==> src/rtl/uart_pkg.sv <==
// ============================================================================
// uart_pkg : shared constants and state encoding for the UART TX scheduler
// Rev 1.0  : initial release
// ============================================================================
`default_nettype none

package uart_pkg;

  typedef enum logic [1:0] {
    ST_INIT  = 2'd0,
    ST_IDLE  = 2'd1,
    ST_START = 2'd2,
    ST_WAIT  = 2'd3
  } state_t;

  localparam int UART_FRAME_MIN   = 11;
  localparam int DEF_FRAME_CYCLES = 12;
  localparam int DEF_INIT_CYCLES  = 2;
  localparam int BYTE_W           = 8;

  // Index width for NREQ requesters, never narrower than one bit.
  function automatic int id_width(input int n);
    return (n > 2) ? $clog2(n) : 1;
  endfunction

endpackage

`default_nettype wire

==> src/rtl/uart_tx_scheduler_if.sv <==
// ============================================================================
// uart_tx_scheduler_if : requester / TX-unit signal bundle of the scheduler
// Rev 1.0  : initial release
// ============================================================================
`default_nettype none

interface uart_tx_scheduler_if
  import uart_pkg::*;
#(
  parameter int NREQ = 4
) ();

  localparam int ID_W = id_width(NREQ);

  logic [NREQ-1:0]        req;
  logic [NREQ*BYTE_W-1:0] data_in;
  logic [NREQ-1:0]        grant;
  logic                   tx_start;
  logic [BYTE_W-1:0]      tx_data;
  logic                   busy;
  logic [ID_W-1:0]        cur_id;

  modport master (
    output req, data_in,
    input  grant, tx_start, tx_data, busy, cur_id
  );

  modport slave (
    input  req, data_in,
    output grant, tx_start, tx_data, busy, cur_id
  );

endinterface

`default_nettype wire

==> src/rtl/uart_tx_scheduler_rr_arbiter.sv <==
// ============================================================================
// rr_arbiter : combinational round-robin pick, first request at/after pointer
// Rev 1.0  : initial release
// ============================================================================
`default_nettype none

module rr_arbiter
  import uart_pkg::*;
#(
  parameter int NREQ = 4,
  localparam int ID_W = id_width(NREQ)
) (
  input  logic [NREQ-1:0] req,
  input  logic [ID_W-1:0] pointer,
  output logic [NREQ-1:0] grant_next,
  output logic [ID_W-1:0] winner,
  output logic            any_req
);

  logic found;
  int   idx;

  always_comb begin
    grant_next = '0;
    winner     = '0;
    any_req    = |req;
    found      = 1'b0;
    idx        = 0;
    for (int i = 0; i < NREQ; i++) begin
      // Walk from the pointer and wrap, so no requester has fixed priority.
      idx = int'(pointer) + i;
      if (idx >= NREQ) idx = idx - NREQ;
      if (!found && req[idx]) begin
        found           = 1'b1;
        winner          = ID_W'(idx);
        grant_next[idx] = 1'b1;
      end
    end
  end

endmodule

`default_nettype wire

==> src/rtl/uart_tx_scheduler.sv <==
// ============================================================================
// uart_tx_scheduler : shares one UART TX unit among NREQ byte requesters
// Rev 1.0  : initial release
// ============================================================================
`default_nettype none

module uart_tx_scheduler
  import uart_pkg::*;
#(
  parameter int NREQ         = 4,
  parameter int FRAME_CYCLES = DEF_FRAME_CYCLES,
  parameter int INIT_CYCLES  = DEF_INIT_CYCLES
) (
  input  logic              clk,
  input  logic              reset,
  uart_tx_scheduler_if.slave bus
);

  localparam int ID_W    = id_width(NREQ);
  localparam int CNT_MAX = (FRAME_CYCLES > INIT_CYCLES) ? FRAME_CYCLES : INIT_CYCLES;
  localparam int CNT_W   = $clog2(CNT_MAX + 1);

  state_t            state_q,    state_d;
  logic [CNT_W-1:0]  cnt_q,      cnt_d;
  logic [NREQ-1:0]   grant_q,    grant_d;
  logic              tx_start_q, tx_start_d;
  logic [BYTE_W-1:0] tx_data_q,  tx_data_d;
  logic [ID_W-1:0]   cur_id_q,   cur_id_d;
  logic [ID_W-1:0]   ptr_q,      ptr_d;
  logic              busy_q,     busy_d;

  logic [NREQ-1:0]   arb_grant;
  logic [ID_W-1:0]   arb_winner;
  logic              arb_any;

  rr_arbiter #(
    .NREQ       (NREQ)
  ) u_arb (
    .req        (bus.req),
    .pointer    (ptr_q),
    .grant_next (arb_grant),
    .winner     (arb_winner),
    .any_req    (arb_any)
  );

  always_comb begin
    state_d    = state_q;
    cnt_d      = cnt_q;
    grant_d    = '0;
    tx_start_d = 1'b0;
    tx_data_d  = tx_data_q;
    cur_id_d   = cur_id_q;
    ptr_d      = ptr_q;
    case (state_q)
      ST_INIT: begin
        if (cnt_q == '0) state_d = ST_IDLE;
        else             cnt_d   = cnt_q - 1'b1;
      end
      ST_IDLE: begin
        if (arb_any) begin
          state_d    = ST_START;
          grant_d    = arb_grant;
          tx_start_d = 1'b1;
          tx_data_d  = bus.data_in[int'(arb_winner)*BYTE_W +: BYTE_W];
          cur_id_d   = arb_winner;
          ptr_d      = (int'(arb_winner) == NREQ - 1) ? '0 : arb_winner + 1'b1;
        end
      end
      ST_START: begin
        state_d = ST_WAIT;
        cnt_d   = CNT_W'(FRAME_CYCLES - 1);
      end
      ST_WAIT: begin
        if (cnt_q == '0) state_d = ST_IDLE;
        else             cnt_d   = cnt_q - 1'b1;
      end
      default: state_d = ST_INIT;
    endcase
    busy_d = (state_d != ST_IDLE);
  end

  always_ff @(posedge clk) begin
    if (!reset) begin
      state_q    <= ST_INIT;
      cnt_q      <= CNT_W'(INIT_CYCLES - 1);
      grant_q    <= '0;
      tx_start_q <= 1'b0;
      tx_data_q  <= '0;
      cur_id_q   <= '0;
      ptr_q      <= '0;
      busy_q     <= 1'b1;
    end else begin
      state_q    <= state_d;
      cnt_q      <= cnt_d;
      grant_q    <= grant_d;
      tx_start_q <= tx_start_d;
      tx_data_q  <= tx_data_d;
      cur_id_q   <= cur_id_d;
      ptr_q      <= ptr_d;
      busy_q     <= busy_d;
    end
  end

  assign bus.grant    = grant_q;
  assign bus.tx_start = tx_start_q;
  assign bus.tx_data  = tx_data_q;
  assign bus.cur_id   = cur_id_q;
  assign bus.busy     = busy_q;

endmodule

`default_nettype wire

==> src/flat_wrapper.sv <==
// flat-port wrapper written by rule: the top's interface ports become plain ports
module uart_tx_scheduler_flat import uart_pkg::*;
#(
  parameter int NREQ         = 4,
  parameter int FRAME_CYCLES = DEF_FRAME_CYCLES,
  parameter int INIT_CYCLES  = DEF_INIT_CYCLES
)
  (clk, reset, bus_req, bus_data_in, bus_grant, bus_tx_start, bus_tx_data, bus_busy, bus_cur_id);
  uart_tx_scheduler_if #(.NREQ(NREQ)) bus_i ();
  input  logic clk;
  input  logic reset;
  input wire logic [$bits(bus_i.req)-1:0] bus_req;
  input wire logic [$bits(bus_i.data_in)-1:0] bus_data_in;
  output wire logic [$bits(bus_i.grant)-1:0] bus_grant;
  output wire logic [$bits(bus_i.tx_start)-1:0] bus_tx_start;
  output wire logic [$bits(bus_i.tx_data)-1:0] bus_tx_data;
  output wire logic [$bits(bus_i.busy)-1:0] bus_busy;
  output wire logic [$bits(bus_i.cur_id)-1:0] bus_cur_id;
  assign bus_i.req = bus_req;
  assign bus_i.data_in = bus_data_in;
  assign bus_grant = bus_i.grant;
  assign bus_tx_start = bus_i.tx_start;
  assign bus_tx_data = bus_i.tx_data;
  assign bus_busy = bus_i.busy;
  assign bus_cur_id = bus_i.cur_id;
  uart_tx_scheduler #(.NREQ(NREQ), .FRAME_CYCLES(FRAME_CYCLES), .INIT_CYCLES(INIT_CYCLES)) u_core (.clk(clk), .reset(reset), .bus(bus_i));
endmodule
==> config.mk <==
export PLATFORM = ihp-sg13g2
export DESIGN_NAME = uart_tx_scheduler_flat
export DESIGN_NICKNAME = d
export VERILOG_FILES = /design/src/rtl/uart_pkg.sv /design/src/rtl/uart_tx_scheduler_if.sv /design/src/rtl/uart_tx_scheduler_rr_arbiter.sv /design/src/rtl/uart_tx_scheduler.sv /design/src/flat_wrapper.sv
export SDC_FILE = /design/constraint.sdc
export NUM_CORES = 1
export LEC_CHECK = 0
export ABC_AREA = 1
export BUFFER_PORTS_ARGS = -buffer_cell sg13g2_buf_2
export CAP_MARGIN = 5
export CORE_AREA = 17 17 96 99
export CTS_BUF_LIST = sg13g2_buf_8 sg13g2_buf_16
export CTS_CLUSTER_DIAMETER = 150
export DETAILED_ROUTE_END_ITERATION = 8
export DIE_AREA = 0 0 113 116
export PLACE_DENSITY = 0.77
export SETUP_SLACK_MARGIN = 0.5
export SLEW_MARGIN = 5
export SYNTH_ARGS = -nofsm -noshare
export SYNTH_HDL_FRONTEND = slang
export SYNTH_SLANG_ARGS = --single-unit
export TNS_END_PERCENT = 50
==> constraint.sdc <==
create_clock -name clk -period 1.2 [get_ports clk]
set_input_delay 0.18 -clock clk [delete_from_list [all_inputs] [get_ports clk]]
set_output_delay 0.18 -clock clk [all_outputs]
set_load 0.05 [all_outputs]
==> metrics.yaml, run 1 <==
status:
  status: "finished, violations left"
  failed_checks: "setup timing"
clocking:
  cts_tree: "done"
  ctsHoldBuffers: 0
  path_clk_slew_ns: 0.03
  clk_latency_ns: 0.15
  cts_root_buffer: "buf_8"
  ctsHtreeMaxLevel: 2
  cts_buffer_depth: 2
  cts_made_buffers: 5
  clkSinkCount: 24
timing:
  fin_setup_tns_ns: -3.06
  skew_ns: 0.00432
  slew_headroom_pct: 90.5
  max_freq_mhz: 698
  period_share_pct: 119
  finalCriticalPeriod_ns: 1.43
  drv_fanout: 0
  rsz0062_at_grt: "yes"
  setup_violations: 16
  hold_viol_final: 0
  worstMarginPinSlew_ns: 0.239
  drv_slew: 0
  layout_setup_ws_ns: -0.232
  hold_ws_ns: 0.230
logic_synthesis:
  synth-xor-area-share_pct: 0.500
  synth-simple-area-share_pct: 41.6
  yosysUniqueCellTypes: 23
  syn_area_mm2: 0.00290
  ys_warn_count: 1
  synth_cells: 233
  synthMuxAreaShare_pct: 0
  synth_comb_area_leader: "simple AND/OR/NAND/NOR gates"
  ys_ff_latch: 24
  synth_compound_area_share_pct: 7.50
  syn_avg_cell_area_um2: 12.5
  synth_seq_area_share_pct: 40.5
power:
  vdd_drop_max_v: 0.0175
  p_leak_nw: 145
  powerDensity_mw_per_mm2: 1250
  p_total_mw: 5.51
finish:
  syn2layout_area_growth_pct: 52.1
  final_util_pct: 70.6
  drive_gt1_share_pct: 35.4
  antenna_cells: 0
  multi_input_area_mm2: 0.00159
  seqCellArea_mm2: 0.00118
  nets: 418
  mostFrequentLayoutCell: "buf_2"
  n_fill_cell: 308
  mostFrequentLayoutCells: "buf_2, nand2_1, buf_1, nand3_1, inv_1"
setup_path:
  critPathMostFrequentCell: "nor2_2"
  cp_data_arrival_time_ns: 1.46
  setup.worst_path.class: "reg2reg"
  critPathSlowestCell: "dfrbpq_2"
  crit_path_max_fanout: 7
  critPathCaptureType: "register"
  start_kind: "register"
  crit_buf_inv: 4
  crit_family: "simple AND/OR/NAND/NOR gates"
  slowest_delay_ns: 0.24
  path_cells: "buf_1 > nor2_2 > nor2_2 > nor2_1 > nor2_2 > nand3_1 > buf_1 > nand2_2 > nand2_2 > buf_4 > buf_8 > o21ai_1 > nand2_1 > nand3_1"
  required_ns: 1.23
hold_path:
  hold_path.class: "in2reg"
global_route:
  first_global_vias: 1879
  grt_pass1_wl_um: 10700
  grt_max_degree: 9
  grtUsageTotal_pct: 7.03
  grt-ovfl-total: 0
  antenna_found_initial: 0
floorplan:
  dieArea_mm2: 0.0131
  fp.dieH_um: 116
  start_util_pct: 46.5
  io_pins: 54
  placementRows: 21
  die_x_um: 113
  core_area_mm2: 0.00625
  tapCellCount: 0
placement:
  gp_congestion: 0.547
  port_buffers: 53
  hpwl_um: 4900
detailed_routing:
  wl_metal3_um: 2910
  top_layer: "Metal4"
  drt_wl_total_um: 7410
  via_per_inst: 5.08
  wirelength_metal2_um: 4090
  drt-initial-drc-count: 142
  wl_metal4_um: 414
  vias: 1934
  routedWlPerCell_um: 19.5
  ant_nets: 0
  remaining_drc_errors: 0
  dr.pass1.iters: 4
job:
  maxCapViolCount: 0
[worst paths after layout]
| kind | slack, ns | endpoint | from | cells past startpoint |
|---|---|---|---|---|
| min | 0.23 | u_core.state_q[1] | reset | 3 |
| max | -0.23 | u_core.bus.tx_data[7] | u_core.ptr_q[0] | 14 |
| min reg2reg | 0.29 | u_core.bus.cur_id[0] | u_core.bus.cur_id[0] | 2 |
| max reg2reg | -0.23 | u_core.bus.tx_data[7] | u_core.ptr_q[0] | 14 |
[registers in the layout, indices dropped and copies added, names as in the netlist]
signal               count
u_core.bus.tx_data       8
u_core.bus.busy          1
u_core.state_q           2
u_core.cnt_q             4
u_core.bus.tx_start      1
u_core.bus.grant         4
u_core.bus.cur_id        2
u_core.ptr_q             2
[worst register-to-register path: stages, from the launching register on]
cell	delay [ns]
dfrbpq_2	0.24
buf_1	0.12
nor2_2	0.05
nor2_2	0.09
nor2_1	0.07
nor2_2	0.06
nand3_1	0.10
buf_1	0.09
nand2_2	0.04
nand2_2	0.07
buf_4	0.09
buf_8	0.08
o21ai_1	0.10
nand2_1	0.07
nand3_1	0.04
[through the flow]
| step | cells | setup slack [ns] | instance area (um2) |
|---|---|---|---|
| after global placement | 340 | -0.130 | 3770 |
| after detailed placement | 340 | -0.142 | 3770 |
| after global routing | 381 | -0.340 | 4410 |
| after CTS | 358 | -0.135 | 4090 |
| final | 381 | -0.232 | 4410 |
| after floorplan | 256 | -0.0334 | 3110 |
[synth_stat cells]
library cell | instances | area [um2]
a21o_1 | 1 | 12.7
buf_2 | 1 | 9.07
buf_8 | 4 | 94.3
inv_4 | 1 | 10.9
nand2_2 | 6 | 65.3
or2_1 | 1 | 9.07
nor4_1 | 1 | 10.9
a221oi_1 | 1 | 14.5
nor2_2 | 7 | 76.2
a21oi_1 | 7 | 63.5
nor3_1 | 6 | 54.4
buf_1 | 1 | 7.26
nor2_1 | 21 | 152
nand2_1 | 72 | 523
dfrbpq_1 | 24 | 1180
o21ai_1 | 14 | 127
tiehi | 1 | 7.26
nand3b_1 | 2 | 25.4
nand3_1 | 29 | 263
nand4_1 | 1 | 10.9
nor2b_1 | 2 | 18.1
inv_1 | 29 | 158
xnor2_1 | 1 | 14.5
[metal layers]
layer	vias up	GRT usage (%)
Metal2	839	17.5
Metal1	1029	-
Metal4	0	0
Metal3	66	11.2
Metal5	-	0
[cell families after synthesis]
family / Yosys count
simple gates: 148
buf+inv: 36
flops: 24
compound gates: 23
xor+xnor: 1
other cells: 1
[area by class of cell]
class                   count  share of cell area (%)
clock buffers               5                    2.67
repair buffers            123                    26.2
tie cells                  24                    3.95
inverters                  30                    4.07
multi-input cells         172                    35.9
flip-flops and latches     24                    26.8
clock inverters             3                   0.370
[where the power goes]
part           internal, mW  switching [mW]  total, mW
logic                  1.53            1.83       3.36
clock network         0.315           0.210      0.526
registers              1.48           0.137       1.62
[timing repair]
action / 4_1_cts / 5_1_grt
setup endpoints to repair: 23 / 23
resized for setup: 25 / 32
setup buffers: 10 / 23
pin swaps: 17 / 26
Note: power is estimated with default switching activity, not from simulation.
==> run 2: changes to the inputs <==
--- a/config.mk
+++ b/config.mk
@@ -5,15 +5,14 @@
 export SDC_FILE = /design/constraint.sdc
 export NUM_CORES = 1
 export LEC_CHECK = 0
-export ABC_AREA = 1
 export BUFFER_PORTS_ARGS = -buffer_cell sg13g2_buf_2
 export CAP_MARGIN = 5
-export CORE_AREA = 17 17 96 99
+export CORE_AREA = 17 17 98 101
 export CTS_BUF_LIST = sg13g2_buf_8 sg13g2_buf_16
 export CTS_CLUSTER_DIAMETER = 150
 export DETAILED_ROUTE_END_ITERATION = 8
-export DIE_AREA = 0 0 113 116
-export PLACE_DENSITY = 0.77
+export DIE_AREA = 0 0 115 118
+export PLACE_DENSITY = 0.75
 export SETUP_SLACK_MARGIN = 0.5
 export SLEW_MARGIN = 5
 export SYNTH_ARGS = -nofsm -noshare
==> run 2 against run 1 <==
Net effect:
- the run now ends clean
- combinational power decreased by 59%
- sequential share of layout area increased by 0.53 points
- setup slack improved by 0.31 ns
- critical path type unchanged
==> metrics.yaml, run 2 <==
power:
  switchingPower_mw: 1.02  # -53%
  seq_power_share_pct: 42.5  # +13 points
  p_clk_share_pct: 15.8  # +6.3 points
  swShare_pct: 30.7  # -8.8 points
  powerDensity_mw_per_mm2: 775  # -38%
  internal-power_mw: 2.31  # -31%
  combPwrFrac_pct: 41.7  # -19 points
  p_leak_nw: 163  # +12%
  vdd_drop_max_v: 0.0103  # -41%
setup_path:
  rr_endpoint: "u_core.bus.tx_data[7]"
  setup.worst_path.class: "reg2reg"
  crit_path_end: "u_core.bus.tx_data[7]"
  cp_data_arrival_time_ns: 1.13  # -0.33 ns
  critPathCaptureType: "register"
  r2r-start: "u_core.state_q[0]"
  required_ns: 1.21  # -0.02 ns
  start_kind: "register"
  crit_start: "u_core.state_q[0]"
  worst-r2r-setup-slack_ns: 0.08  # +0.31 ns
  reg2reg_depth: 6  # -8
  crit_path_max_fanout: 8  # +1
timing:
  hold_viol_final: 0  # unchanged
  period_share_pct: 93.2  # -26 points
  worstMarginPinSlew_ns: 0.168  # -0.0707 ns
  drv_fanout: 0  # unchanged
  drv_slew: 0  # unchanged
  skew_ns: 0.00422  # -0.0000947 ns
  rsz0062_at_grt: "yes"
  hold_ws_ns: 0.254  # +0.0243 ns
  slew_headroom_pct: 93.3  # +2.8 points
  finalCriticalPeriod_ns: 1.12  # -0.314 ns
  setup_violations: 0  # -16
  fin_setup_tns_ns: 0  # +3.06 ns
  max_freq_mhz: 894  # +28%
finish:
  antenna_cells: 0  # unchanged
  mostFrequentLayoutCell: "buf_2"
  syn2layout_area_growth_pct: 43.0
  largest_reg_flops: 8  # unchanged
  drive_gt1_share_pct: 33.6  # -1.8 points
  mostFrequentLayoutCells: "buf_2, buf_1, tiehi, o21ai_1, dfrbpq_1"
  nets: 355  # -15%
clocking:
  clk_latency_ns: 0.15  # about the same
  cts_root_buffer: "buf_8"
  path_clk_slew_ns: 0.03  # about the same
  cts_buffer_depth: 2  # unchanged
  cts_made_buffers: 5  # unchanged
  clkSinkCount: 24  # unchanged
  cts_tree: "done"
  ctsHtreeMaxLevel: 2  # unchanged
floorplan:
  fp.dieH_um: 118  # +1.7%
  dieArea_mm2: 0.0136  # +3.5%
  io_pins: 54  # unchanged
  placementRows: 21  # unchanged
  start_util_pct: 47.1  # +0.62 points
  core_area_mm2: 0.00640  # +2.4%
  tapCellCount: 0  # unchanged
  die_x_um: 115  # +1.8%
detailed_routing:
  vias: 1769  # -8.5%
  ant_nets: 0  # unchanged
  dr.pass1.iters: 5  # +1
  drt_wl_total_um: 7190  # -3.0%
  via_per_inst: 5.56  # +9.6%
  drt-initial-drc-count: 108  # -24%
  remaining_drc_errors: 0  # unchanged
  routedWlPerCell_um: 22.6  # +16%
status:
  status: "completed"
logic_synthesis:
  yosysTopAreaCellShare_pct: 39.0  # -1.5 points
  synth.top_cells.by_count: "dfrbpq_1, o21ai_1, a21oi_1"
  ys_ff_latch: 24  # unchanged
  synth_seq_area_share_pct: 39.0  # -1.5 points
  yosys.area.top_type: "dfrbpq_1"
  ys_warn_count: 1  # unchanged
  syn_area_mm2: 0.00301  # +3.8%
  ys_top_cells_by_area: "dfrbpq_1, o21ai_1, and3_1, a21oi_1, buf_16"
  yosysUniqueCellTypes: 30  # +30%
  yosysMostFrequentCell: "dfrbpq_1"
  synthFlopType: "dfrbpq_1"
  syn_avg_cell_area_um2: 15.5  # +24%
  synth_cells: 195  # -16%
hold_path:
  hold_path.class: "in2reg"
placement:
  port_buffers: 53  # unchanged
  gp_congestion: 0.560  # +2.4%
  hpwl_um: 5060  # +3.3%
global_route:
  grt-ovfl-total: 0  # unchanged
  first_global_vias: 1804  # -4.0%
  antenna_found_initial: 0  # unchanged
  grtUsagemetal4_pct: 0  # unchanged
  gr-usage-metal3_pct: 11.1  # -0.15 points
  grtUsageTotal_pct: 7.30  # +0.27 points
  grt_max_degree: 9  # unchanged
  grt_busiest_layer: "Metal2"
  grt_pass1_wl_um: 11100  # +4.0%
  global_route.usage.metal2_pct: 18.9  # +1.4 points
job:
  maxCapViolCount: 0  # unchanged
[run 2: cell count changes after synthesis, sizes merged, moves of 9 or more]
cell,delta
nand2,-68
a21oi,+12
a22oi,+10
o21ai,+9
nor2,-20
and3,+16
nand3,-26
inv,-14
and2,+13
[run 2: power groups by stage]
stage | Clock, mW | Combinational [mW] | Sequential, mW
2_1_floorplan | 0 | 0.777 | 1.55
3_3_place_gp | 0 | 1.03 | 1.42
3_5_place_dp | 0 | 1.05 | 1.42
4_1_cts | 0.531 | 1.25 | 1.41
5_1_grt | 0.570 | 1.50 | 1.44
6_report | 0.528 | 1.39 | 1.42
[run 2: how the worst min path moves through the flow]
stage / startpoint / end / slack, ns / cells after the start
2_1_floorplan: bus_req[0] / u_core.bus.grant[0] / 0.27 / 1
3_3_place_gp: u_core.bus.cur_id[1] / u_core.bus.cur_id[1] / 0.29 / 2
3_5_place_dp: u_core.bus.cur_id[1] / u_core.bus.cur_id[1] / 0.29 / 2
4_1_cts: reset / u_core.ptr_q[1] / 0.24 / 3
5_1_grt: reset / u_core.ptr_q[1] / 0.26 / 3
6_report: reset / u_core.ptr_q[1] / 0.25 / 3
[run 2: metrics by stage]
step                      cells  util (%)  setup WS (ns)  total power, mW  area, um2
after floorplan             218         -          0.170             2.32       3210
after global placement      289      56.7         0.0155             2.45       3630
after detailed placement    289      56.7        0.00434             2.47       3630
after CTS                   309      63.2          0.140             3.20       4040
after global routing        318      67.3         0.0145             3.51       4310
final                       318      67.3         0.0819             3.34       4310
[run 2: cells by family after synthesis]
kind of cell	count (synthesis)	synth area share, %
mux	1	0.602
compound gates	63	21.4
simple gates	76	25.2
other cells	1	0.241
buf+inv	30	13.5
flops	24	39.0
[run 2: critical path, cell delays in order, from the launching register on]
cell and delay [ns]:
dfrbpq_1 0.19, nor2b_2 0.19, nand3_1 0.17, inv_1 0.07
buf_2 0.15, a22oi_1 0.10, o21ai_1 0.12
[run 2: layout make-up]
type	count	area, um2
Clock buffer	5	118
Inverter	16	102
Sequential cell	24	1180
Clock inverter	3	16.3
Timing Repair Buffer	106	1230
Fill cell	324	2090
Tie cell	24	174
Multi-Input combinational cell	140	1490
[run 2: per-layer routing]
| metal | wire (um) | share of wire, % | vias up |
|---|---|---|---|
| Metal1 | - | - | 940 |
| Metal2 | 3860 | 54 | 772 |
| Metal3 | 3030 | 42 | 57 |
| Metal4 | 303 | 4.2 | 0 |
| Metal5 | 0 | 0 | - |
[run 2: timing repair]
| action | 4_1_cts | 5_1_grt |
|---|---|---|
| pin swaps | 22 | 9 |
| gates resized for setup | 28 | 24 |
| setup endpoints to repair | 24 | 27 |
| setup buffers | 12 | 9 |
| cloned | 0 | 0 |
| hold buffers | 0 | 0 |
| endpoints found under the hold margin | 0 | 0 |
